The PDK used here is IHP SG13G2 with a modified .lib file: the timing, capacitance and power values were changed, while the .lef, .gds and wire RC files are unchanged. All results below are for the modified .lib, and differ from what the original PDK gives.

**config.mk**
```make
export PLATFORM = ihp-sg13g2
export DESIGN_NAME = mult_hilo_unit
export DESIGN_NICKNAME = d
export VERILOG_FILES = /design/src/rtl/mult_hilo_unit.sv
export SDC_FILE = /design/constraint.sdc
export NUM_CORES = 1
export LEC_CHECK = 0
export BUFFER_PORTS_ARGS = -buffer_cell sg13g2_buf_4
export CAP_MARGIN = 20
export CELL_PAD_IN_SITES_DETAIL_PLACEMENT = 0
export CELL_PAD_IN_SITES_GLOBAL_PLACEMENT = 1
export CORE_ASPECT_RATIO = 1.25
export CORE_MARGIN = 18
export CORE_UTILIZATION = 44
export DETAILED_ROUTE_END_ITERATION = 12
export GPL_ROUTABILITY_DRIVEN = 0
export GPL_TIMING_DRIVEN = 0
export LIB_FILES = /design/modified/sg13g2_stdcell_typ_1p20V_25C.lib
export PLACE_DENSITY = 0.8
export SLEW_MARGIN = 20
export SYNTH_ARGS = -nofsm -noshare
export SYNTH_HDL_FRONTEND = slang
export SYNTH_SLANG_ARGS = --single-unit
```
**constraint.sdc**
```tcl
create_clock -name clk -period 2.53 [get_ports clk]
set_clock_uncertainty 0.2 [all_clocks]
set_input_delay 0.3795 -clock clk [delete_from_list [all_inputs] [get_ports clk]]
set_output_delay 0.3795 -clock clk [all_outputs]
set_load 0.02 [all_outputs]
```
**src/rtl/mult_hilo_unit.sv**
```systemverilog
// Shift-add multiplier with HI/LO registers; stalls the PC while running.
// Define MULT_SIGNED_EN to add MULT (signed) support via sign-magnitude.
module mult_hilo_unit #(
  parameter int WIDTH = 32,
  parameter int CNT_W = 6
) (
  input  logic             clk,
  input  logic             rst,
  input  logic             start,
  input  logic             is_signed,
  input  logic [WIDTH-1:0] op_a,
  input  logic [WIDTH-1:0] op_b,
  input  logic             rd_sel,
  output logic [WIDTH-1:0] rd_data,
  output logic             stall,
  output logic             busy,
  output logic             done,
  output logic [WIDTH-1:0] hi,
  output logic [WIDTH-1:0] lo
);

  typedef enum logic [1:0] {
    IDLE,
    RUN,
    DONE
  } state_t;

  localparam logic [CNT_W-1:0] LAST = CNT_W'(WIDTH - 1);

  state_t           state;
  logic [WIDTH-1:0] mcand;
  logic [CNT_W-1:0] cnt;
  logic [WIDTH:0]   sum;
  logic [2*WIDTH-1:0] step;
  logic [2*WIDTH-1:0] fin;
  logic [WIDTH-1:0] ld_a;
  logic [WIDTH-1:0] ld_b;
  logic             ld_neg;

`ifdef MULT_SIGNED_EN
  logic neg;

  // Signed requests latch magnitudes; the sign is restored at the end
  always_comb begin
    ld_a   = op_a;
    ld_b   = op_b;
    ld_neg = 1'b0;
    if (is_signed) begin
      ld_a   = op_a[WIDTH-1] ? (~op_a + 1'b1) : op_a;
      ld_b   = op_b[WIDTH-1] ? (~op_b + 1'b1) : op_b;
      ld_neg = op_a[WIDTH-1] ^ op_b[WIDTH-1];
    end
  end

  // Final product, negated when the operand signs differed
  always_comb begin
    fin = neg ? (~step + 1'b1) : step;
  end
`else
  logic unused_is_signed;

  // Unsigned only: operands go straight in
  always_comb begin
    ld_a             = op_a;
    ld_b             = op_b;
    ld_neg           = 1'b0;
    unused_is_signed = is_signed ^ ld_neg;
  end

  // No sign fix-up in the unsigned build
  always_comb begin
    fin = step;
  end
`endif

  // One shift-add iteration: add mcand when LSB set, shift {carry,hi,lo}
  always_comb begin
    sum  = {1'b0, hi} + (lo[0] ? {1'b0, mcand} : '0);
    step = {sum, lo[WIDTH-1:1]};
  end

  // Stall on request in IDLE and throughout RUN; release in DONE
  always_comb begin
    stall = busy | ((state == IDLE) & start);
  end

  // MFHI/MFLO read port
  always_comb begin
    rd_data = rd_sel ? hi : lo;
  end

  // Control FSM with datapath registers and registered busy/done
  always_ff @(posedge clk or posedge rst) begin
    if (rst) begin
      state <= IDLE;
      hi    <= '0;
      lo    <= '0;
      mcand <= '0;
      cnt   <= '0;
      busy  <= 1'b0;
      done  <= 1'b0;
`ifdef MULT_SIGNED_EN
      neg   <= 1'b0;
`endif
    end else begin
      unique case (state)
        IDLE: begin
          done <= 1'b0;
          if (start) begin
            mcand <= ld_a;
            hi    <= '0;
            lo    <= ld_b;
            cnt   <= '0;
            busy  <= 1'b1;
            state <= RUN;
`ifdef MULT_SIGNED_EN
            neg   <= ld_neg;
`endif
          end
        end
        RUN: begin
          cnt <= cnt + 1'b1;
          if (cnt == LAST) begin
            {hi, lo} <= fin;
            busy     <= 1'b0;
            done     <= 1'b1;
            state    <= DONE;
          end else begin
            {hi, lo} <= step;
          end
        end
        DONE: begin
          done  <= 1'b0;
          state <= IDLE;
        end
        default: begin
          busy  <= 1'b0;
          done  <= 1'b0;
          state <= IDLE;
        end
      endcase
    end
  end

endmodule

```
**ihp-sg13g2_excerpts/config.mk**
```make
# From ihp-sg13g2/config.mk (excerpt)
# A value set with ?= is a default, which the design's own settings replace.
export DONT_USE_CELLS += \
sg13g2_lgcp_1 \
sg13g2_sighold \
sg13g2_slgcp_1 \
sg13g2_dfrbp_2
export MIN_ROUTING_LAYER    ?= Metal2
export MAX_ROUTING_LAYER    ?= Metal5
```
**ihp-sg13g2_excerpts/tech.lef**
```lef
# From ihp-sg13g2/lef/sg13g2_tech.lef (excerpt)
LAYER Metal2
  TYPE ROUTING ;
  DIRECTION VERTICAL ;
  PITCH 0.48 ;
  WIDTH 0.20 ;
END Metal2
LAYER Metal3
  TYPE ROUTING ;
  DIRECTION HORIZONTAL ;
  PITCH 0.42 ;
  WIDTH 0.20 ;
END Metal3
LAYER Metal4
  TYPE ROUTING ;
  DIRECTION VERTICAL ;
  PITCH 0.48 ;
  WIDTH 0.20 ;
END Metal4
LAYER Metal5
  TYPE ROUTING ;
  DIRECTION HORIZONTAL ;
  PITCH 0.42 ;
  WIDTH 0.20 ;
END Metal5
# From ihp-sg13g2/lef/sg13g2_stdcell.lef (excerpt)
SITE CoreSite
  CLASS CORE ;
  SIZE 0.48 BY 3.78 ;
END CoreSite
```
**ihp-sg13g2_excerpts/setRC.tcl**
```tcl
# From ihp-sg13g2/setRC.tcl (excerpt)
# kohm/um and pF/um, for estimates until the routed wires are extracted.
set_layer_rc -layer Metal2 -resistance 2.53519E-03 -capacitance 1.69121E-04
set_layer_rc -layer Metal3 -resistance 1.54329E-03 -capacitance 1.82832E-04
set_layer_rc -layer Metal4 -resistance 6.31424E-04 -capacitance 1.66454E-04
set_layer_rc -layer Metal5 -resistance 6.84051E-04 -capacitance 8.57431E-05
set_wire_rc -signal -resistance 2.07259E-03 -capacitance 1.73072E-04
set_wire_rc -clock -resistance 2.48603E-03 -capacitance 1.44812E-04
```
**ihp-sg13g2_excerpts/modified/cells.lib**
```liberty
/* modified .lib: these are not the original PDK's values */
/* An excerpt, not the whole library; the values are the modified ones that the flow read. It holds,
   for a selection of cell families, the type with the most instances after synthesis of the first
   run. It also covers part of the worst setup path after layout of the first run. Delay tables are
   given for some arcs of that path, cut to the rows and columns near its slews and loads. Of an
   arc's conditions, only those that set its delay on the path are kept. The other tables are
   samples, cut to their first index points. Everything else is left out. */
/* /design/modified/sg13g2_stdcell_typ_1p20V_25C.lib (modified) */
library (sg13g2_stdcell_typ_1p20V_25C) {
  delay_model : table_lookup;
  capacitive_load_unit (1,pf);
  leakage_power_unit : "1pW";
  time_unit : "1ns";
  voltage_unit : "1V";
  input_threshold_pct_fall : 50;
  input_threshold_pct_rise : 50;
  nom_voltage : 1.2;
  output_threshold_pct_fall : 50;
  output_threshold_pct_rise : 50;
  slew_lower_threshold_pct_fall : 20;
  slew_lower_threshold_pct_rise : 20;
  slew_upper_threshold_pct_fall : 80;
  slew_upper_threshold_pct_rise : 80;
  power_lut_template (POWER_7x7ds1) {
    variable_1 : input_transition_time;
    variable_2 : total_output_net_capacitance;
  }
  lu_table_template (TIMING_DELAY_7x7ds1) {
    variable_1 : input_net_transition;
    variable_2 : total_output_net_capacitance;
  }
  power_lut_template (passive_POWER_7x1ds1) {
    variable_1 : input_transition_time;
  }
  cell (sg13g2_a21oi_1) {
    area : 9.072;
    cell_leakage_power : 152.254;
    pin (Y) {
      direction : "output";
      function : "!((A1*A2)+B1)";
      timing () {
        related_pin : "A1";
        timing_sense : negative_unate;
        timing_type : combinational;
        cell_rise (TIMING_DELAY_7x7ds1) {
          index_1 ("0.0186, 0.0966");
          index_2 ("0.001, 0.0234, 0.039");
          values ( \
            "0.050663, 0.192999, 0.290235", \
            "0.0784596, 0.228055, 0.325749" \
          );
        }
      }
    }
    pin (A1) {
      direction : "input";
      capacitance : 0.00204947;
    }
    pin (A2) {
      direction : "input";
      capacitance : 0.00207365;
    }
    pin (B1) {
      direction : "input";
      capacitance : 0.00195724;
    }
  }
  cell (sg13g2_and2_1) {
    area : 9.072;
    cell_leakage_power : 118.345;
    pin (X) {
      direction : "output";
      function : "(A*B)";
      timing () {
        related_pin : "A";
        timing_sense : positive_unate;
        timing_type : combinational;
        cell_rise (TIMING_DELAY_7x7ds1) {
          index_1 ("0.0186, 0.0966, 0.174");
          index_2 ("0.001, 0.0234");
          values ( \
            "0.0497231, 0.101311", \
            "0.0738654, 0.126184", \
            "0.0897082, 0.142646" \
          );
        }
      }
    }
    pin (A) {
      direction : "input";
      capacitance : 0.00211032;
    }
    pin (B) {
      direction : "input";
      capacitance : 0.00210498;
    }
  }
  cell (sg13g2_buf_1) {
    area : 7.2576;
    cell_leakage_power : 126.865;
    pin (X) {
      direction : "output";
      function : "A";
    }
    pin (A) {
      direction : "input";
      capacitance : 0.00205968;
    }
  }
  cell (sg13g2_buf_2) {
    area : 9.072;
    pin (X) {
      direction : "output";
      function : "A";
      timing () {
        related_pin : "A";
        timing_sense : positive_unate;
        timing_type : combinational;
        cell_rise (TIMING_DELAY_7x7ds1) {
          index_1 ("0.0186, 0.0966");
          index_2 ("0.001, 0.0468, 0.078");
          values ( \
            "0.0392478, 0.0883414, 0.118977", \
            "0.0654559, 0.115306, 0.145908" \
          );
        }
      }
    }
    pin (A) {
      direction : "input";
      capacitance : 0.00238353;
    }
  }
  cell (sg13g2_buf_4) {
    area : 14.5152;
    pin (X) {
      direction : "output";
      function : "A";
      timing () {
        related_pin : "A";
        timing_sense : positive_unate;
        timing_type : combinational;
        cell_rise (TIMING_DELAY_7x7ds1) {
          index_1 ("0.0186, 0.0966, 0.174, 0.3294");
          index_2 ("0.001, 0.0936, 0.156");
          values ( \
            "0.0496039, 0.10253, 0.133346", \
            "0.0787934, 0.132548, 0.163203", \
            "0.0994483, 0.154934, 0.185471", \
            "0.130211, 0.189453, 0.219217" \
          );
        }
      }
    }
    pin (A) {
      direction : "input";
      capacitance : 0.00336896;
    }
  }
  cell (sg13g2_dfrbpq_1) {
    area : 48.9888;
    cell_leakage_power : 811.72;
    pin (Q) {
      direction : "output";
      function : "IQ";
    }
    pin (CLK) {
      direction : "input";
      capacitance : 0.00188338;
      internal_power () {
        rise_power (passive_POWER_7x1ds1) {
          index_1 ("0.0186, 0.0966");
          values ( \
            "0.0104945, 0.0101275" \
          );
        }
      }
    }
    pin (D) {
      direction : "input";
      capacitance : 0.000965342;
    }
    pin (RESET_B) {
      direction : "input";
      capacitance : 0.00345893;
    }
    ff (IQ,IQN) {
      clear : "RESET_B'";
      clocked_on : "CLK";
      next_state : "D";
    }
  }
  cell (sg13g2_dfrbpq_2) {
    area : 50.8032;
    pin (Q) {
      direction : "output";
      function : "IQ";
      timing () {
        related_pin : "CLK";
        timing_sense : non_unate;
        timing_type : rising_edge;
        cell_rise (TIMING_DELAY_7x7ds1) {
          index_1 ("0.0186, 0.0966");
          index_2 ("0.001, 0.0468");
          values ( \
            "0.159105, 0.227283", \
            "0.194777, 0.262946" \
          );
        }
      }
    }
    pin (CLK) {
      direction : "input";
      capacitance : 0.00188976;
    }
    pin (D) {
      direction : "input";
      capacitance : 0.00096783;
    }
    pin (RESET_B) {
      direction : "input";
      capacitance : 0.00348889;
    }
    ff (IQ,IQN) {
      clear : "RESET_B'";
      clocked_on : "CLK";
      next_state : "D";
    }
  }
  cell (sg13g2_inv_1) {
    area : 5.4432;
    cell_leakage_power : 93.2447;
    pin (Y) {
      direction : "output";
      function : "!(A)";
      timing () {
        related_pin : "A";
        timing_sense : negative_unate;
        timing_type : combinational;
        cell_rise (TIMING_DELAY_7x7ds1) {
          index_1 ("0.0186, 0.0966");
          index_2 ("0.001, 0.0234, 0.039");
          values ( \
            "0.0121332, 0.0500892, 0.0756008", \
            "0.0235017, 0.0751536, 0.101682" \
          );
        }
      }
    }
    pin (A) {
      direction : "input";
      capacitance : 0.00194987;
    }
  }
  cell (sg13g2_mux2_1) {
    area : 18.144;
    cell_leakage_power : 246.339;
    pin (X) {
      direction : "output";
      function : "(!S*A0)+(S*A1)";
      timing () {
        related_pin : "A0";
        timing_sense : positive_unate;
        timing_type : combinational;
        cell_rise (TIMING_DELAY_7x7ds1) {
          index_1 ("0.0186, 0.0966, 0.174");
          index_2 ("0.001, 0.0234");
          values ( \
            "0.0668757, 0.126655", \
            "0.0969375, 0.156998", \
            "0.117394, 0.178211" \
          );
        }
      }
      internal_power () {
        related_pin : "S";
        rise_power (POWER_7x7ds1) {
          index_1 ("0.0186, 0.0966");
          index_2 ("0.001, 0.0234");
          values ( \
            "0.0112552, 0.0117271", \
            "0.0111419, 0.0115899" \
          );
        }
      }
    }
    pin (A0) {
      direction : "input";
      capacitance : 0.002002;
    }
    pin (A1) {
      direction : "input";
      capacitance : 0.00207692;
    }
    pin (S) {
      direction : "input";
      capacitance : 0.00363622;
    }
  }
  cell (sg13g2_nand2_1) {
    area : 7.2576;
    cell_leakage_power : 116.181;
    pin (Y) {
      direction : "output";
      function : "!(A*B)";
      timing () {
        related_pin : "A";
        timing_sense : negative_unate;
        timing_type : combinational;
        cell_fall (TIMING_DELAY_7x7ds1) {
          index_1 ("0.0186, 0.0966, 0.174");
          index_2 ("0.001, 0.0234");
          values ( \
            "0.0229135, 0.0943479", \
            "0.0402277, 0.125855", \
            "0.0499873, 0.15291" \
          );
        }
      }
    }
    pin (A) {
      direction : "input";
      capacitance : 0.00222217;
    }
    pin (B) {
      direction : "input";
      capacitance : 0.00229315;
    }
  }
  cell (sg13g2_nor2_1) {
    area : 7.2576;
    cell_leakage_power : 111.117;
    pin (Y) {
      direction : "output";
      function : "!(A+B)";
      timing () {
        related_pin : "A";
        timing_sense : negative_unate;
        timing_type : combinational;
        cell_rise (TIMING_DELAY_7x7ds1) {
          index_1 ("0.0186, 0.0966");
          index_2 ("0.001, 0.0234, 0.039");
          values ( \
            "0.0415284, 0.171188, 0.260069", \
            "0.0649545, 0.202, 0.29118" \
          );
        }
      }
    }
    pin (A) {
      direction : "input";
      capacitance : 0.00212848;
    }
    pin (B) {
      direction : "input";
      capacitance : 0.00204334;
    }
  }
  cell (sg13g2_o21ai_1) {
    area : 9.072;
    cell_leakage_power : 107.644;
    pin (Y) {
      direction : "output";
      function : "!((A1+A2)*B1)";
      timing () {
        related_pin : "A2";
        timing_sense : negative_unate;
        timing_type : combinational;
        cell_rise (TIMING_DELAY_7x7ds1) {
          index_1 ("0.0186, 0.0966");
          index_2 ("0.001, 0.0234");
          values ( \
            "0.0514657, 0.1904", \
            "0.0773497, 0.221753" \
          );
        }
      }
      internal_power () {
        related_pin : "B1";
        rise_power (POWER_7x7ds1) {
          index_1 ("0.0186, 0.0966, 0.174");
          index_2 ("0.001, 0.0234, 0.039");
          values ( \
            "0.00238207, 0.00310443, 0.00309371", \
            "0.00216635, 0.00277245, 0.00282726", \
            "0.00237491, 0.00256898, 0.00276077" \
          );
        }
      }
    }
    pin (A1) {
      direction : "input";
      capacitance : 0.0028321;
    }
    pin (A2) {
      direction : "input";
      capacitance : 0.0028061;
    }
    pin (B1) {
      direction : "input";
      capacitance : 0.00269609;
    }
  }
  cell (sg13g2_or2_1) {
    area : 9.072;
    cell_leakage_power : 101.108;
    pin (X) {
      direction : "output";
      function : "(A+B)";
      timing () {
        related_pin : "A";
        timing_sense : positive_unate;
        timing_type : combinational;
        cell_rise (TIMING_DELAY_7x7ds1) {
          index_1 ("0.0186, 0.0966");
          index_2 ("0.001, 0.0234");
          values ( \
            "0.0597487, 0.129681", \
            "0.0991422, 0.16963" \
          );
        }
      }
    }
    pin (A) {
      direction : "input";
      capacitance : 0.00162938;
    }
    pin (B) {
      direction : "input";
      capacitance : 0.0015161;
    }
  }
  cell (sg13g2_xnor2_1) {
    area : 14.5152;
    cell_leakage_power : 227.877;
    pin (Y) {
      direction : "output";
      function : "!(A^B)";
      timing () {
        related_pin : "B";
        timing_sense : positive_unate;
        timing_type : combinational;
        when : "A";
        cell_fall (TIMING_DELAY_7x7ds1) {
          index_1 ("0.0186, 0.0966");
          index_2 ("0.001, 0.0234, 0.039");
          values ( \
            "0.0633071, 0.143607, 0.199595", \
            "0.091483, 0.173906, 0.230087" \
          );
        }
      }
    }
    pin (A) {
      direction : "input";
      capacitance : 0.00444121;
    }
    pin (B) {
      direction : "input";
      capacitance : 0.00401976;
    }
  }
  cell (sg13g2_xor2_1) {
    area : 14.5152;
    pin (X) {
      direction : "output";
      function : "(A^B)";
      timing () {
        related_pin : "B";
        timing_sense : positive_unate;
        timing_type : combinational;
        when : "!A";
        cell_fall (TIMING_DELAY_7x7ds1) {
          index_1 ("0.0186, 0.0966, 0.174");
          index_2 ("0.001, 0.0234");
          values ( \
            "0.0712488, 0.124851", \
            "0.0987166, 0.15359", \
            "0.117421, 0.173675" \
          );
        }
      }
    }
    pin (A) {
      direction : "input";
      capacitance : 0.00453876;
    }
    pin (B) {
      direction : "input";
      capacitance : 0.00405713;
    }
  }
}
```
(results with the modified .lib)
# After elaboration in Yosys (flattened, before gate mapping)
# Index checks and enable logic that the tools add are counted.
# word_totals
regBits	106
in_bits	69
wordCells	39
# classes
n_addsub	2
eq_ne	5
n_mux	16
bitwise	3
n_reduce_logical	6
# op_table
cell	n
$mux 32	4
$pmux 32 s2	2
$add 32x32->33	1
$pmux 6 s2	1
$add 6x1->6 const B	1
$eq 6x5->1 const B	1
$mux 6	1
$reduce_and 2->1	3
$mux 1	4
$mux 2	2
$ne 2x2->1 const B	2
$pmux 2 s2	1
$pmux 1 s3	1
$reduce_and 3->1	1
$eq 2x1->1 const B	1
$eq 2x2->1 const B	1
$logic_not 2->1	1
$reduce_bool 2->1	1
$and 1x1->1	1
$not 1->1	1
$or 1x1->1	1

# Longest topological paths before layout
# Gate-level depths: netlist of the first run.
# depth
depth_word	3
mapped_depth	16

# Worst setup path before layout of the first run
# No wires, ideal clock.
# synth_timing
path_type	reg-to-reg
start	register hi[9]
end	register hi[31]
arrival_time_ns	1.640
t_required_ns	2.216
slack_ns	0.576
stages_incl_launch_ff	16
path_buffers	2
synth_period_minus_slack_ns	1.954
cell_sequence	dfrbpq_1 -> buf_8 -> a21o_2 -> a221oi_1 -> nand2b_1 -> or2_2 -> nand3_1 -> a221oi_1 -> o21ai_1 -> buf_4 -> a221oi_1 -> a22oi_1 -> nor4_2 -> nor2_2 -> a21oi_2 -> o21ai_1
# synth_between
elab_chain_cells	2
# synth_rtl
element	line_no	text
start, declared	18	output logic [WIDTH-1:0] hi,
start signal, assigned	124	{hi, lo} <= fin;
start signal, assigned	129	{hi, lo} <= step;
$add 32x32->33	78	sum = {1'b0, hi} + (lo[0] ? {1'b0, mcand} : '0);
$pmux 32 s2	106	unique case (state)
# Every way passes these cells.
# A chain may end at the register's enable or synchronous reset.

# Worst setup path after layout of the first run
# layout_timing
start	register lo[0]
end	register hi[30]
# layout_between
elab_chain_cells	3
# layout_rtl
element	line_no	text
start, declared	19	output logic [WIDTH-1:0] lo
start signal, assigned	112	lo <= ld_b;
start signal, assigned	124	
start signal, assigned	129	
$mux 32	78	
$add 32x32->33	78	
$pmux 32 s2	106	
# Every way passes these cells.

# Use of the excerpt's cells after synthesis of the first run
# synth_cells_by_type
lib_cell	n	total_area_um2
o21ai_1	135	1224.7
nand2_1	132	958.0
dfrbpq_1	106	5192.8
a21oi_1	63	571.5
buf_1	59	428.2
mux2_1	56	1016.1
nor2_1	52	377.4
and2_1	48	435.5
xnor2_1	35	508.0
inv_1	33	179.6
xor2_1	27	391.9
buf_4	14	203.2
buf_2	14	127.0
or2_1	6	54.4
other types (23)	146	1800.7
all cells	926	13469.1

# Cell delays on the worst setup path of the routed design of the first run
# With extracted wires. A load is pins plus wire; the timer also models wire resistance, so a delay can differ from the table's value at that load.
# layout_path_start
path_type	reg-to-reg
launch_clock_arrival_ns	0.1928
# layout_arcs
lib_cell	arc	edges	input_wire_delay_ns	input_transition_ns	output_load_pF	arc_delay_ns	out_arrival_ns
dfrbpq_2	CLK -> Q	rise -> rise	0.0000	0.0192	0.0359	0.2108	0.4035
buf_2	A -> X	rise -> rise	0.0012	0.0792	0.0141	0.0738	0.4785
buf_2	A -> X	rise -> rise	0.0002	0.0288	0.0483	0.0928	0.5714
buf_4	A -> X	rise -> rise	0.0005	0.0734	0.0132	0.0771	0.6490
buf_2	A -> X	rise -> rise	0.0000	0.0226	0.0453	0.0875	0.7366
buf_2	A -> X	rise -> rise	0.0004	0.0705	0.0144	0.0712	0.8081
buf_2	A -> X	rise -> rise	0.0001	0.0289	0.0458	0.0901	0.8983
buf_1	A -> X	rise -> rise	0.0004	0.0713	0.0167	0.0827	0.9814
buf_2	A -> X	rise -> rise	0.0002	0.0534	0.0486	0.1017	1.0834
buf_4	A -> X	rise -> rise	0.0004	0.0740	0.0153	0.0785	1.1623
buf_1	A -> X	rise -> rise	0.0001	0.0239	0.0402	0.1145	1.2769
buf_4	A -> X	rise -> rise	0.0004	0.1182	0.0173	0.0941	1.3714
buf_2	A -> X	rise -> rise	0.0001	0.0265	0.0450	0.0885	1.4599
buf_1	A -> X	rise -> rise	0.0002	0.0702	0.0179	0.0849	1.5451
buf_2	A -> X	rise -> rise	0.0002	0.0568	0.0726	0.1263	1.6715
buf_1	A -> X	rise -> rise	0.0006	0.1078	0.0200	0.0994	1.7715
buf_2	A -> X	rise -> rise	0.0001	0.0627	0.0624	0.1179	1.8895
nand2_1	A -> Y	rise -> fall	0.0016	0.0932	0.0052	0.0556	1.9466
xor2_1	B -> X	fall -> fall	0.0000	0.0404	0.0097	0.0997	2.0464
xnor2_1	B -> Y	fall -> fall	0.0001	0.0751	0.0035	0.0930	2.1395
o21ai_1	A2 -> Y	fall -> rise	0.0000	0.0405	0.0056	0.0875	2.2271
# layout_capture
arrival_time_ns	2.2272
t_required_ns	2.3926
slack_ns	0.1654

(results with the modified .lib)
==> run summary, run 1 <==
The worst setup path is captured at a flop. The most frequently used flop master after synthesis is sg13g2_dfrbpq_1. After synthesis, the largest family of logic cells by area is simple AND/OR/NAND/NOR gates. The proportion of synthesized area in mux cells was 0.0769.

Buffers inserted during clock tree synthesis total 17. Headroom to the max-slew limit: 0.880. The wire-length estimate of the detail-placed layout is 29.5 mm. The detailed router put a total of 19.2 mm of wire on Metal2.

168 I/O pins were placed. The tools report the number of cells produced by synthesis as 926. The root buffer cell chosen for the clock tree is sg13g2_buf_8.

The run gives 1.51 mm as the total length of routed Metal4 wires. The net total in the final layout is 1255, and the post-route non-filler standard cell count is 1190. For the residual overflow from global routing, the log shows 0. The final reports fail on fanout limit. In this run, distinct cell masters in the synthesized netlist total 37.

The mapped netlist covers 0.0135 mm². The clock passes through at most 2 buffers. The core region is 0.0301 mm². The H-tree was split into 4 levels. Number of slew-limit violations in the final report: 0. The power density over the cells was 563 mW/mm². Across all hold checks on the routed design, the worst slack comes to 0.0545 ns. The routed layout has 7364 vias. Relative to the synthesized area, the layout overhead comes to 27.8%. The post-synthesis xor/xnor area fraction is 0.0668.

The flow ran to the end, but the final reports show violations. The design received a total of 0 well taps at floorplan. The initial detailed-routing violation count is 439, and the number of inserted diodes is 0. Detailed-routing iteration count for the pre-antenna-repair pass: 5.

During placement, the flow inserted port buffers numbering 165. The share of the clock period used by the worst path works out to 0.935. The routed design uses 15.5 mm of Metal3 wire. TritonCTS built the clock tree. Data on the critical path is required at its endpoint by 2.39 ns. Clock tree synthesis found a total of 106 sinks. The tools report the count of endpoints failing hold in the final timing report as 0. For the number of max-cap violations, the log shows 0. For this block, the routed nets add up to 36.3 mm of wire. The nature of the critical path startpoint was a flop. The routed length per placed instance came out at 30.5 µm. The design draws 9.69 mW. The number of remaining DRC errors came out at 0. The die is 232 µm tall. Clock period minus worst slack: 2.36 ns. The number of max-fanout violations in the final report came out at 1. The logs give 0.19 ns for the insertion delay of the later-clocked pin in the worst-skew pair and 0.0446 mm² for the area of the die. The maximum ir drop on the vdd rail is 9.54 mV, and the actual transition at the worst max-transition pin is 0.300 ns. The sequential-to-total area share from yosys stat came out at 0.386. The largest fanout on the critical path works out to 8. The run gives 0 as the number of antenna violations at the first check in global routing. For the overall routing resource usage, the log shows 0.109. The average instance in the mapped netlist occupies 14.5 µm². The path class of the tightest hold or removal check is flop to flop. Final antenna-violating net count: 0.

The synthesized-area fraction occupied by ao, oa, aoi and oai cells came out at 0.180. The die boundary width works out to 192 µm. The clock edge transition at the registers on the reported setup and hold paths works out to 0.02 ns. The number of nets in the synthesized netlist is 995.

Starting density of the core: 0.448. Entering global routing, the biggest net connects 17 pins. Setup repair after global routing left no endpoint under its margin. The tools report the global-route wire length before repair as 54.3 mm. The number of global-route vias before repair was 7266; the number of standard-cell rows in the floorplan was 51.

Static timing analysis puts the maximum clock frequency at 0.423 GHz. STA puts the critical path data arrival time at 2.23 ns. The fraction of layout instances using a drive strength above 1 came out at 0.205. Setup violations remaining at the end of the flow were counted as 0.

Critical path class: flop to flop. The number of placed cells counting well taps came out at 1164. The total of warnings raised by yosys is 1, and the simple logic cell fraction of the synthesized area is 0.201. The leakage power figure was 1210 nW; the number of flip-flops and latches in the synthesized netlist was 106. Average via count per standard cell: 6.19.
## critical path, stage by stage, from the launching register on
cell and delay [ns]:
sg13g2_dfrbpq_2 0.21, sg13g2_buf_2 0.07, sg13g2_buf_2 0.09, sg13g2_buf_4 0.08, sg13g2_buf_2 0.09, sg13g2_buf_2 0.07, sg13g2_buf_2 0.09, sg13g2_buf_1 0.08
sg13g2_buf_2 0.10, sg13g2_buf_4 0.08, sg13g2_buf_1 0.11, sg13g2_buf_4 0.09, sg13g2_buf_2 0.09, sg13g2_buf_1 0.08, sg13g2_buf_2 0.13, sg13g2_buf_1 0.10
sg13g2_buf_2 0.12, sg13g2_nand2_1 0.06, sg13g2_xor2_1 0.10, sg13g2_xnor2_1 0.09, sg13g2_o21ai_1 0.09
## metrics by stage
stage / utilization / cell area (µm²) / setup slack (ns) / setup TNS, ns
after floorplan: - / 13500 / 0.576 / 0
after global placement: 0.528 / 15900 / 0.230 / 0
after detailed placement: 0.545 / 16400 / -0.255 / -2.81
after CTS: 0.572 / 17200 / 0.0243 / 0
after global routing: 0.572 / 17200 / 0.0242 / 0
final: 0.572 / 17200 / 0.165 / 0
## logic make-up (layout without fill, tap and decap cells)
group,after synthesis,after routing
compound gates,250,250
xor+xnor,62,62
buf+inv,128,392
flops,106,106
mux,57,57
simple gates,323,323
## state kept, by name (all words and copies together), names as in the netlist
signal  cells
cnt         6
done        1
mcand      32
state       2
lo         32
busy        1
hi         32
## path summary, 6_finish.rpt
path | start | end | slack (ns) | depth (start not counted)
max in group asynchronous | rst | hi[3] | 1.39 | 5
min reg2reg | cnt[5] | state[1] | 0.05 | 1
max | lo[0] | hi[30] | 0.17 | 20
min | cnt[5] | state[1] | 0.05 | 1
min in group asynchronous | rst | mcand[29] | 0.34 | 3
max reg2reg | lo[0] | hi[30] | 0.17 | 20
## layer usage
layer	vias to the layer above	track usage	share of wire
Metal1	3722	-	-
Metal2	3438	0.280	0.53
Metal3	199	0.165	0.43
Metal4	5	0.00156	0.042
Metal5	-	0	0.0016
## where the power goes
part | switching [mW] | internal [mW]
Combinational | 2.35 | 2.59
Clock | 0.442 | 0.804
Sequential | 0.367 | 3.13
## timing repair
action,in CTS,in global routing
hold buffers,0,0
setup endpoints to repair,17,15
pin swaps,1,2
setup buffers,0,3
resized for setup,6,3
hold endpoints to repair,0,0
## final cells by class
cell class / instances / area [µm²]
Buffer: 94 / 1010
Fill cell: 1706 / 12900
Clock buffer: 17 / 749
Multi-Input combinational cell: 692 / 7080
Inverter: 34 / 191
Clock inverter: 6 / 32.7
Sequential cell: 106 / 5190
Timing Repair Buffer: 241 / 2960
## cell usage in the layout, fill, tap and decap left out, types with 13 or more instances in the layout
master | synthesis | final
sg13g2_a21oi_1 | 63 | 63
sg13g2_xnor2_1 | 35 | 35
sg13g2_o21ai_1 | 135 | 135
sg13g2_a22oi_1 | 27 | 27
sg13g2_buf_4 | 14 | 179
sg13g2_mux2_1 | 56 | 56
sg13g2_nor2_1 | 52 | 52
sg13g2_xor2_1 | 27 | 27
sg13g2_buf_16 | 4 | 20
sg13g2_nand2_1 | 132 | 132
sg13g2_a21o_1 | 13 | 13
sg13g2_nand3_1 | 23 | 23
sg13g2_dfrbpq_1 | 106 | 105
sg13g2_buf_1 | 59 | 126
sg13g2_buf_2 | 14 | 23
sg13g2_and2_1 | 48 | 48
sg13g2_inv_1 | 33 | 39
sg13g2_nor2b_1 | 13 | 13
## synthesized netlist by cell type (all sizes together), types with 5 or more instances
master    n  area share
dfrbpq  106        0.39
inv      34       0.014
o21ai   135       0.091
nor2b    13      0.0088
nor3     13      0.0098
xor2     27       0.029
nand3    23       0.015
nand2b   11      0.0074
a22oi    27       0.022
xnor2    35       0.038
and2     48       0.032
nor2     54       0.030
mux2     57       0.077
nor4      6      0.0073
buf      94       0.075
a21oi    68       0.048
nand4     5      0.0040
or2       7      0.0048
and3      8      0.0075
a221oi    5      0.0054
nand2   132       0.071
a21o     15       0.014
Power figures use the tool's default switching activity.
==> inputs of run 2 (changes only) <==
- PLACE_DENSITY: 0.8 -> default
- PLACE_DENSITY_LB_ADDON: default -> 0.1
(results with the modified .lib)
==> run 2 against run 1 <==
  * The run still ends with fanout limit unresolved
  * Largest power group unchanged
  * Critical path type unchanged
  * Wire length up 3.4%
  * Flip-flop and latch count stayed put
  * Highest routed layer unchanged
  * Non-clock buffer count rose by 3
  * First-iteration DRC count grew 1.8%
==> run summary, run 2 (synthesis results as in run 1) <==
In the final layout, the multi-input gates occupy 0.00709 mm². The most frequent cell on the critical path is sg13g2_buf_2. The startpoint identified for the worst register-to-register timing path is lo[0]. For the number of inserted diodes, the log shows 0. For flop-to-flop paths, the worst setup slack is 0.17 ns. The post-route non-filler standard cell count was 1193; the arrival time reported for the critical path endpoint was 2.23 ns.

The headroom to the max-slew limit was 0.898; the relative contribution of the clock network to total power was 0.130. The flow inserted 0 tap cells. Total clock buffers created by CTS: 17.

Setup repair after global routing left no endpoint under its margin. The worst setup path is captured at a flop. Internal power comes to 6.54 mW. Entering global routing, the biggest net connects 17 pins. For the overall routing resource usage, the log shows 0.112.

From synthesis to final layout, the design area changed by 28.1%. The HPWL after detailed placement is 30.1 mm. The first routing iteration left 447 violations. After clock tree synthesis, the clock-pin slew on the worst setup and hold paths is 0.02 ns. In the routed design, unresolved DRC markers number 0. The analysis attributes to cell leakage a power of 1200 nW. 168 I/O pins were placed.

The kind of cell adding the most delay to the critical path is compound AO/OA/AOI/OAI gates. Worst hold path startpoint: cnt[5]. The tools report the number of antenna violations at the first check in global routing as 0.

The count of buffers from port buffering is 165. The worst setup path is launched from a flop. For this run, the slowest stage of the critical path takes 0.21 ns. CTS built an H-tree with a depth of 4. The library cell used most frequently in the layout, excluding fill and tap cells, is sg13g2_buf_4. The number of placed cells counting well taps is 1165. The worst register-to-register path ends at hi[24].

The critical path goes through buf_2 > buf_2 > buf_4 > buf_2 > buf_2 > buf_2 > nand3_1 > o21ai_1 > o21ai_1 > a21oi_2 > a21o_1 > a22oi_1 > buf_1 > o21ai_1 > buf_2 > a21o_1 > a22oi_1 > xnor2_1 > o21ai_1. Setup slack on the critical path of the routed design comes to 0.172 ns. For the number of max-fanout violations in the final report, the log shows 1.

For this block, the routed nets add up to 37.5 mm of wire. The sequential power share is 0.358, and the area of the die is 0.0446 mm². The utilization of the core after routing was 0.574. The run finished, with violations left.

The first global-routing pass estimated 55.8 mm of wire. The final hold slack was 0.0552 ns; the sum of negative setup slack was 0 ns. The fraction of layout instances using a drive strength above 1 was 0.209; the die boundary width was 192 µm. Clock latency on the worst-skew pair, taken at its later pin, is 0.19 ns.

The tools report the residual overflow from global routing as 0. The number of global-route vias before repair is 7434. The largest registers in the layout are hi x32, lo x32, mcand x32. At the worst endpoint, the required time is 2.40 ns. The smallest clock period supported by the final layout is computed as 2.36 ns. After floorplanning, the core was divided into 51 placement rows.

The run gives 1727 as the filler cell count. Based on the critical path, the design can be clocked at up to 0.424 GHz. The share of the clock period used by the worst path works out to 0.932. The count of endpoints failing hold in the final timing report was 0. The path class of the tightest hold or removal check is flop to flop. VDD sags by at most 10.3 mV.

The detailed router placed 7438 vias in this run. The instance count along the most critical hold path came out at 1. TritonCTS built the clock tree. Hold repair after CTS inserted 0 buffers. The worst-case reg-to-reg path depth was 19; the total power consumption of the routed design was 9.75 mW. The clock net in this run drives a total of 106 sinks.

Root buffer cell: sg13g2_buf_8. The tools report the placed standard-cell area as 0.0164 mm². The tools report the starting density of the core as 0.448.

The net total in the final layout came out at 1258. The slowest stage of the critical path is the sg13g2_dfrbpq_2 cell. The path with the worst hold slack has its endpoint at state[1]. The actual transition at the worst max-transition pin was 0.256 ns; the vertical die dimension was 232 µm. Maximum number of buffers from clock root to sink: 2. The largest fanout on the critical path is 8, and the detailed-routing iteration count for the pre-antenna-repair pass is 4. The tool flagged a number of max-cap violations equal to 0. In this run the power density over the cells is 565 mW/mm². The floorplan core area was 0.0301 mm². Registers take 0.00519 mm².

The top cell types in the final layout, fill and taps aside, are 179 x sg13g2_buf_4, 135 x sg13g2_o21ai_1, 132 x sg13g2_nand2_1. Using the TritonRoute via totals, the vias-per-cell ratio works out to 6.23. For the minimum setup slack after placement, the log shows -0.283 ns. After detailed routing, the average wire length per cell comes to 31.5 µm. The part of the power in combinational logic is 0.512, and the final antenna-violating net count is 0.

For the final count of negative-setup-slack endpoints, the log shows 0. The count of buffering cells on the critical path with inverters included is 8. The final reports fail on fanout limit.

The analysis attributes to net switching a power of 3.21 mW. The fraction of power spent switching nets was 0.329; the post-route cell area was 0.0173 mm². The number of slew-limit violations in the final report is 0. The critical path is of the flop to flop type.
[run 2: cell count changes in the layout (fill, tap and decap cells not counted)]
cell,delta
sg13g2_a21oi_1,-1
sg13g2_nor3_2,+1
sg13g2_a21oi_2,+1
sg13g2_nor3_1,-1
sg13g2_buf_2,+3
[run 2: power by group through the flow]
stage | clock network [mW] | logic (mW) | registers [mW]
after floorplan | 0 | 3.05 | 3.64
after global placement | 0 | 4.81 | 3.50
after detailed placement | 0 | 4.95 | 3.51
after CTS | 1.28 | 4.98 | 3.50
after global routing | 1.34 | 5.44 | 3.57
final | 1.27 | 4.99 | 3.50
[run 2: timing repair]
action / in CTS / in global routing
resized for setup: 6 / 6
gates cloned: 0 / 0
pin swaps: 0 / 4
endpoints found under the setup margin: 18 / 19
setup buffers: 0 / 5
endpoints found under the hold margin: 0 / 0
[run 2: layer usage]
metal | part of all wire | up-vias | wire, µm | track usage
Metal1 | - | 3727 | - | -
Metal2 | 0.52 | 3492 | 19300 | 0.276
Metal3 | 0.44 | 213 | 16400 | 0.176
Metal4 | 0.046 | 6 | 1710 | 0.00594
Metal5 | 0.0010 | - | 38 | 0
[run 2: worst max path at each step]
stage / from / to / cells after the start
floorplan: hi[9] / hi[31] / 15
global placement: lo[0] / hi[28] / 16
detailed placement: lo[0] / hi[15] / 20
CTS: lo[0] / hi[28] / 20
global route: lo[0] / hi[24] / 19
finish: lo[0] / hi[24] / 19
[run 2: final cells by class]
cell class | count | share of cell area
inverters | 34 | 0.0110
clock inverters | 6 | 0.00189
clock buffers | 17 | 0.0434
repair buffers | 244 | 0.173
multi-input cells | 692 | 0.411
flip-flops and latches | 106 | 0.301
plain buffers | 94 | 0.0586
==> inputs of run 3 (changes only) <==
- REMOVE_ABC_BUFFERS: default -> 1
(results with the modified .lib)
==> run 3 against run 2 <==
  * The run still ends with fanout limit unresolved
  * Clock power barely moved
  * Power fell by 4.5%
  * Combinational power fell by 9.8%
==> run summary, run 3 (synthesis results as in run 1) <==
STA classifies the critical path startpoint as a flop. For this block, wires on Metal2 add up to 17.0 mm. For this block, the initial DRC count from the detailed router was 359. The run gives 0.0972 as the overall routing resource usage.

In this design, the largest share of critical-path delay is due to compound AO/OA/AOI/OAI gates. The detailed-routing iteration count for the pre-antenna-repair pass was 5. The tools report the reg-to-reg critical path startpoint as lo[0]. VDD sags by at most 6.86 mV.

The tools report the number of antenna violations at the first check in global routing as 0. Dividing total power by cell area gives a power density of 563 mW/mm². The critical path class was flop to flop. The tools report the worst-case setup margin in the final layout as 0.153 ns. The largest registers in the layout are hi x32, lo x32, mcand x32.

The share of the clock period used by the worst path was 0.939; the final antenna-violating net count was 0. The tools report the count of endpoints failing hold in the final timing report as 0. The flow ran to the end, but the final reports show violations.

Leaving out fill and tap cells, the most frequent cells in the layout are 166 x sg13g2_buf_4, 135 x sg13g2_o21ai_1, 132 x sg13g2_nand2_1. The area growth from synthesis to layout is 22.8%. In this design, the critical path's most frequently occurring cell is sg13g2_buf_2. For the worst setup path, the data required time is 2.41 ns. Counting every sink on the clock net gives 106. The run gives 51 as the number of standard-cell rows in the floorplan.

The library cell used most frequently in the layout, excluding fill and tap cells, is sg13g2_buf_4. Source of the critical timing path: lo[0]. TritonCTS built the clock tree.

Total power for the finished layout comes to 9.31 mW. The final wirelength was 32.5 mm. The first global-routing pass estimated 49.7 mm of wire. The run gives 168 as the I/O pin count. The routed design uses 14.9 mm of Metal3 wire. After floorplanning, the core was sized to cover 0.0301 mm².

At the placement stage, the worst setup path has a slack of -0.126 ns. The final layout contains 1202 nets. The class of the most critical hold timing path is flop to flop. The tools report the worst hold path startpoint as cnt[5]. Entering global routing, the biggest net connects 17 pins.

For this run, the slowest stage of the critical path takes 0.25 ns. The routed length per placed instance is 28.6 µm. For this design, the slowest cell found on the critical path is sg13g2_a221oi_1. Starting density of the core: 0.448. The H-tree generated during clock tree synthesis spans 4 levels. The run gives 6976 as the number of global-route vias before repair.

Detailed placement ended at an HPWL of 25.6 mm. The final reports fail on fanout limit. The run gives 0 as the final count of negative-setup-slack endpoints. Clock-pin slew was measured on the worst setup and hold paths at 0.02 ns. CTS placed an instance of sg13g2_buf_8 at the clock tree root. Global routing finished with a remaining overflow of 0.

The area of the die was 0.0446 mm²; the largest fanout on the critical path was 8. The headroom to the max-slew limit is 0.888, and the vertical die dimension is 232 µm. At the worst endpoint, the arrival time is 2.25 ns. The fraction of layout instances using a drive strength above 1 is 0.186.

The sum of negative setup slack is 0 ns, and the upper clock frequency limit is 0.421 GHz. For this block, the via count after detailed routing is 6863. The die boundary width works out to 192 µm. Average via count per standard cell: 6.04. The utilization of the core after routing was 0.550.

The tools report the number of placed cells counting well taps as 1108. Count of buffers from port buffering: 166. The total clock buffers created by CTS is 17. The total length of routed Metal4 wires is 592 µm.

The logs give 0 for the count of inserted tapcells and 0 for the number of slew-limit violations in the final report. 0 antenna diodes ended up in the layout. Setup repair after global routing left no endpoint under its margin. Counting the fill cells in the layout gives 1719. The maximum number of buffers from clock root to sink was 2; the count of buffering cells on the critical path with inverters included was 6. At the pin with the least slew margin, the transition time is 0.281 ns.

Endpoint kind of the worst setup timing path: a flop. Number of max-fanout violations in the final report: 1. For the number of max-cap violations, the log shows 0. The clock period minus worst slack works out to 2.38 ns. For the number of remaining DRC errors, the log shows 0. Walking the worst path, the cells encountered are buf_2 > buf_2 > buf_2 > and3_1 > or3_1 > a21oi_1 > nand4_1 > nand3_1 > a221oi_1 > o21ai_1 > buf_2 > a221oi_1 > buf_2 > a21oi_1 > nor4_2 > buf_2 > nor2_2 > a21oi_2 > o21ai_1.

At the later pin of the worst-skew pair, clock insertion delay measures 0.19 ns. The leakage power figure was 1260 nW. The count of cells in the finished layout, fillers not included, comes to 1137.
-- run 3: worst register-to-register path, stage delays in order, from the launching register on --
cell,delay [ns]
sg13g2_dfrbpq_1,0.21
sg13g2_buf_2,0.11
sg13g2_buf_2,0.10
sg13g2_buf_2,0.09
sg13g2_and3_1,0.09
sg13g2_or3_1,0.10
sg13g2_a21oi_1,0.10
sg13g2_nand4_1,0.08
sg13g2_nand3_1,0.10
sg13g2_a221oi_1,0.25
sg13g2_o21ai_1,0.09
sg13g2_buf_2,0.07
sg13g2_a221oi_1,0.14
sg13g2_buf_2,0.09
sg13g2_a21oi_1,0.10
sg13g2_nor4_2,0.13
sg13g2_buf_2,0.08
sg13g2_nor2_2,0.03
sg13g2_a21oi_2,0.07
sg13g2_o21ai_1,0.06
-- run 3: final cells by class --
class / count / area [µm²] / area share
multi-input combinational: 692 / 7100 / 0.430
sequential: 106 / 5190 / 0.314
clock inverter: 6 / 32.7 / 0.00197
timing repair buffer: 282 / 3270 / 0.198
inverter: 34 / 191 / 0.0115
clock buffer: 17 / 749 / 0.0453
-- run 3: where the power goes --
part           switching [mW]  total (mW)  internal (mW)
combinational            2.13        4.50           2.38
sequential              0.426        3.56           3.13
clock                   0.444        1.25          0.804
-- run 3: metal layers --
metal   track usage  up-vias  share of wire
Metal1            -     3632              -
Metal2        0.234     3138           0.52
Metal3        0.160       93           0.46
Metal4     0.000682        0          0.018
Metal5            0        -              0
-- run 3: path summary, 6_finish.rpt --
path                             to  slack, ns  cells after the start
max in group asynchronous    cnt[1]       1.51                      5
setup reg to reg             hi[31]       0.15                     19
setup / recovery             hi[31]       0.15                     19
hold reg to reg            state[1]       0.04                      1
min in group asynchronous  mcand[2]       0.30                      3
hold / removal             state[1]       0.04                      1
-- run 3: repair_timing --
action,4_1_cts,5_1_grt
hold buffers,0,0
setup endpoints to repair,3,7
setup buffers,2,5
resized for setup,1,7
pin swaps,2,6
-- run 3: per-stage QoR --
| stage | area [µm²] | hold slack (ns) |
|---|---|---|
| 2_1_floorplan | 12500 | 0.0301 |
| 3_3_place_gp | 14900 | 0.0373 |
| 3_5_place_dp | 15700 | 0.0425 |
| 4_1_cts | 16500 | 0.0450 |
| 5_1_grt | 16500 | 0.0776 |
| 6_report | 16500 | 0.0439 |
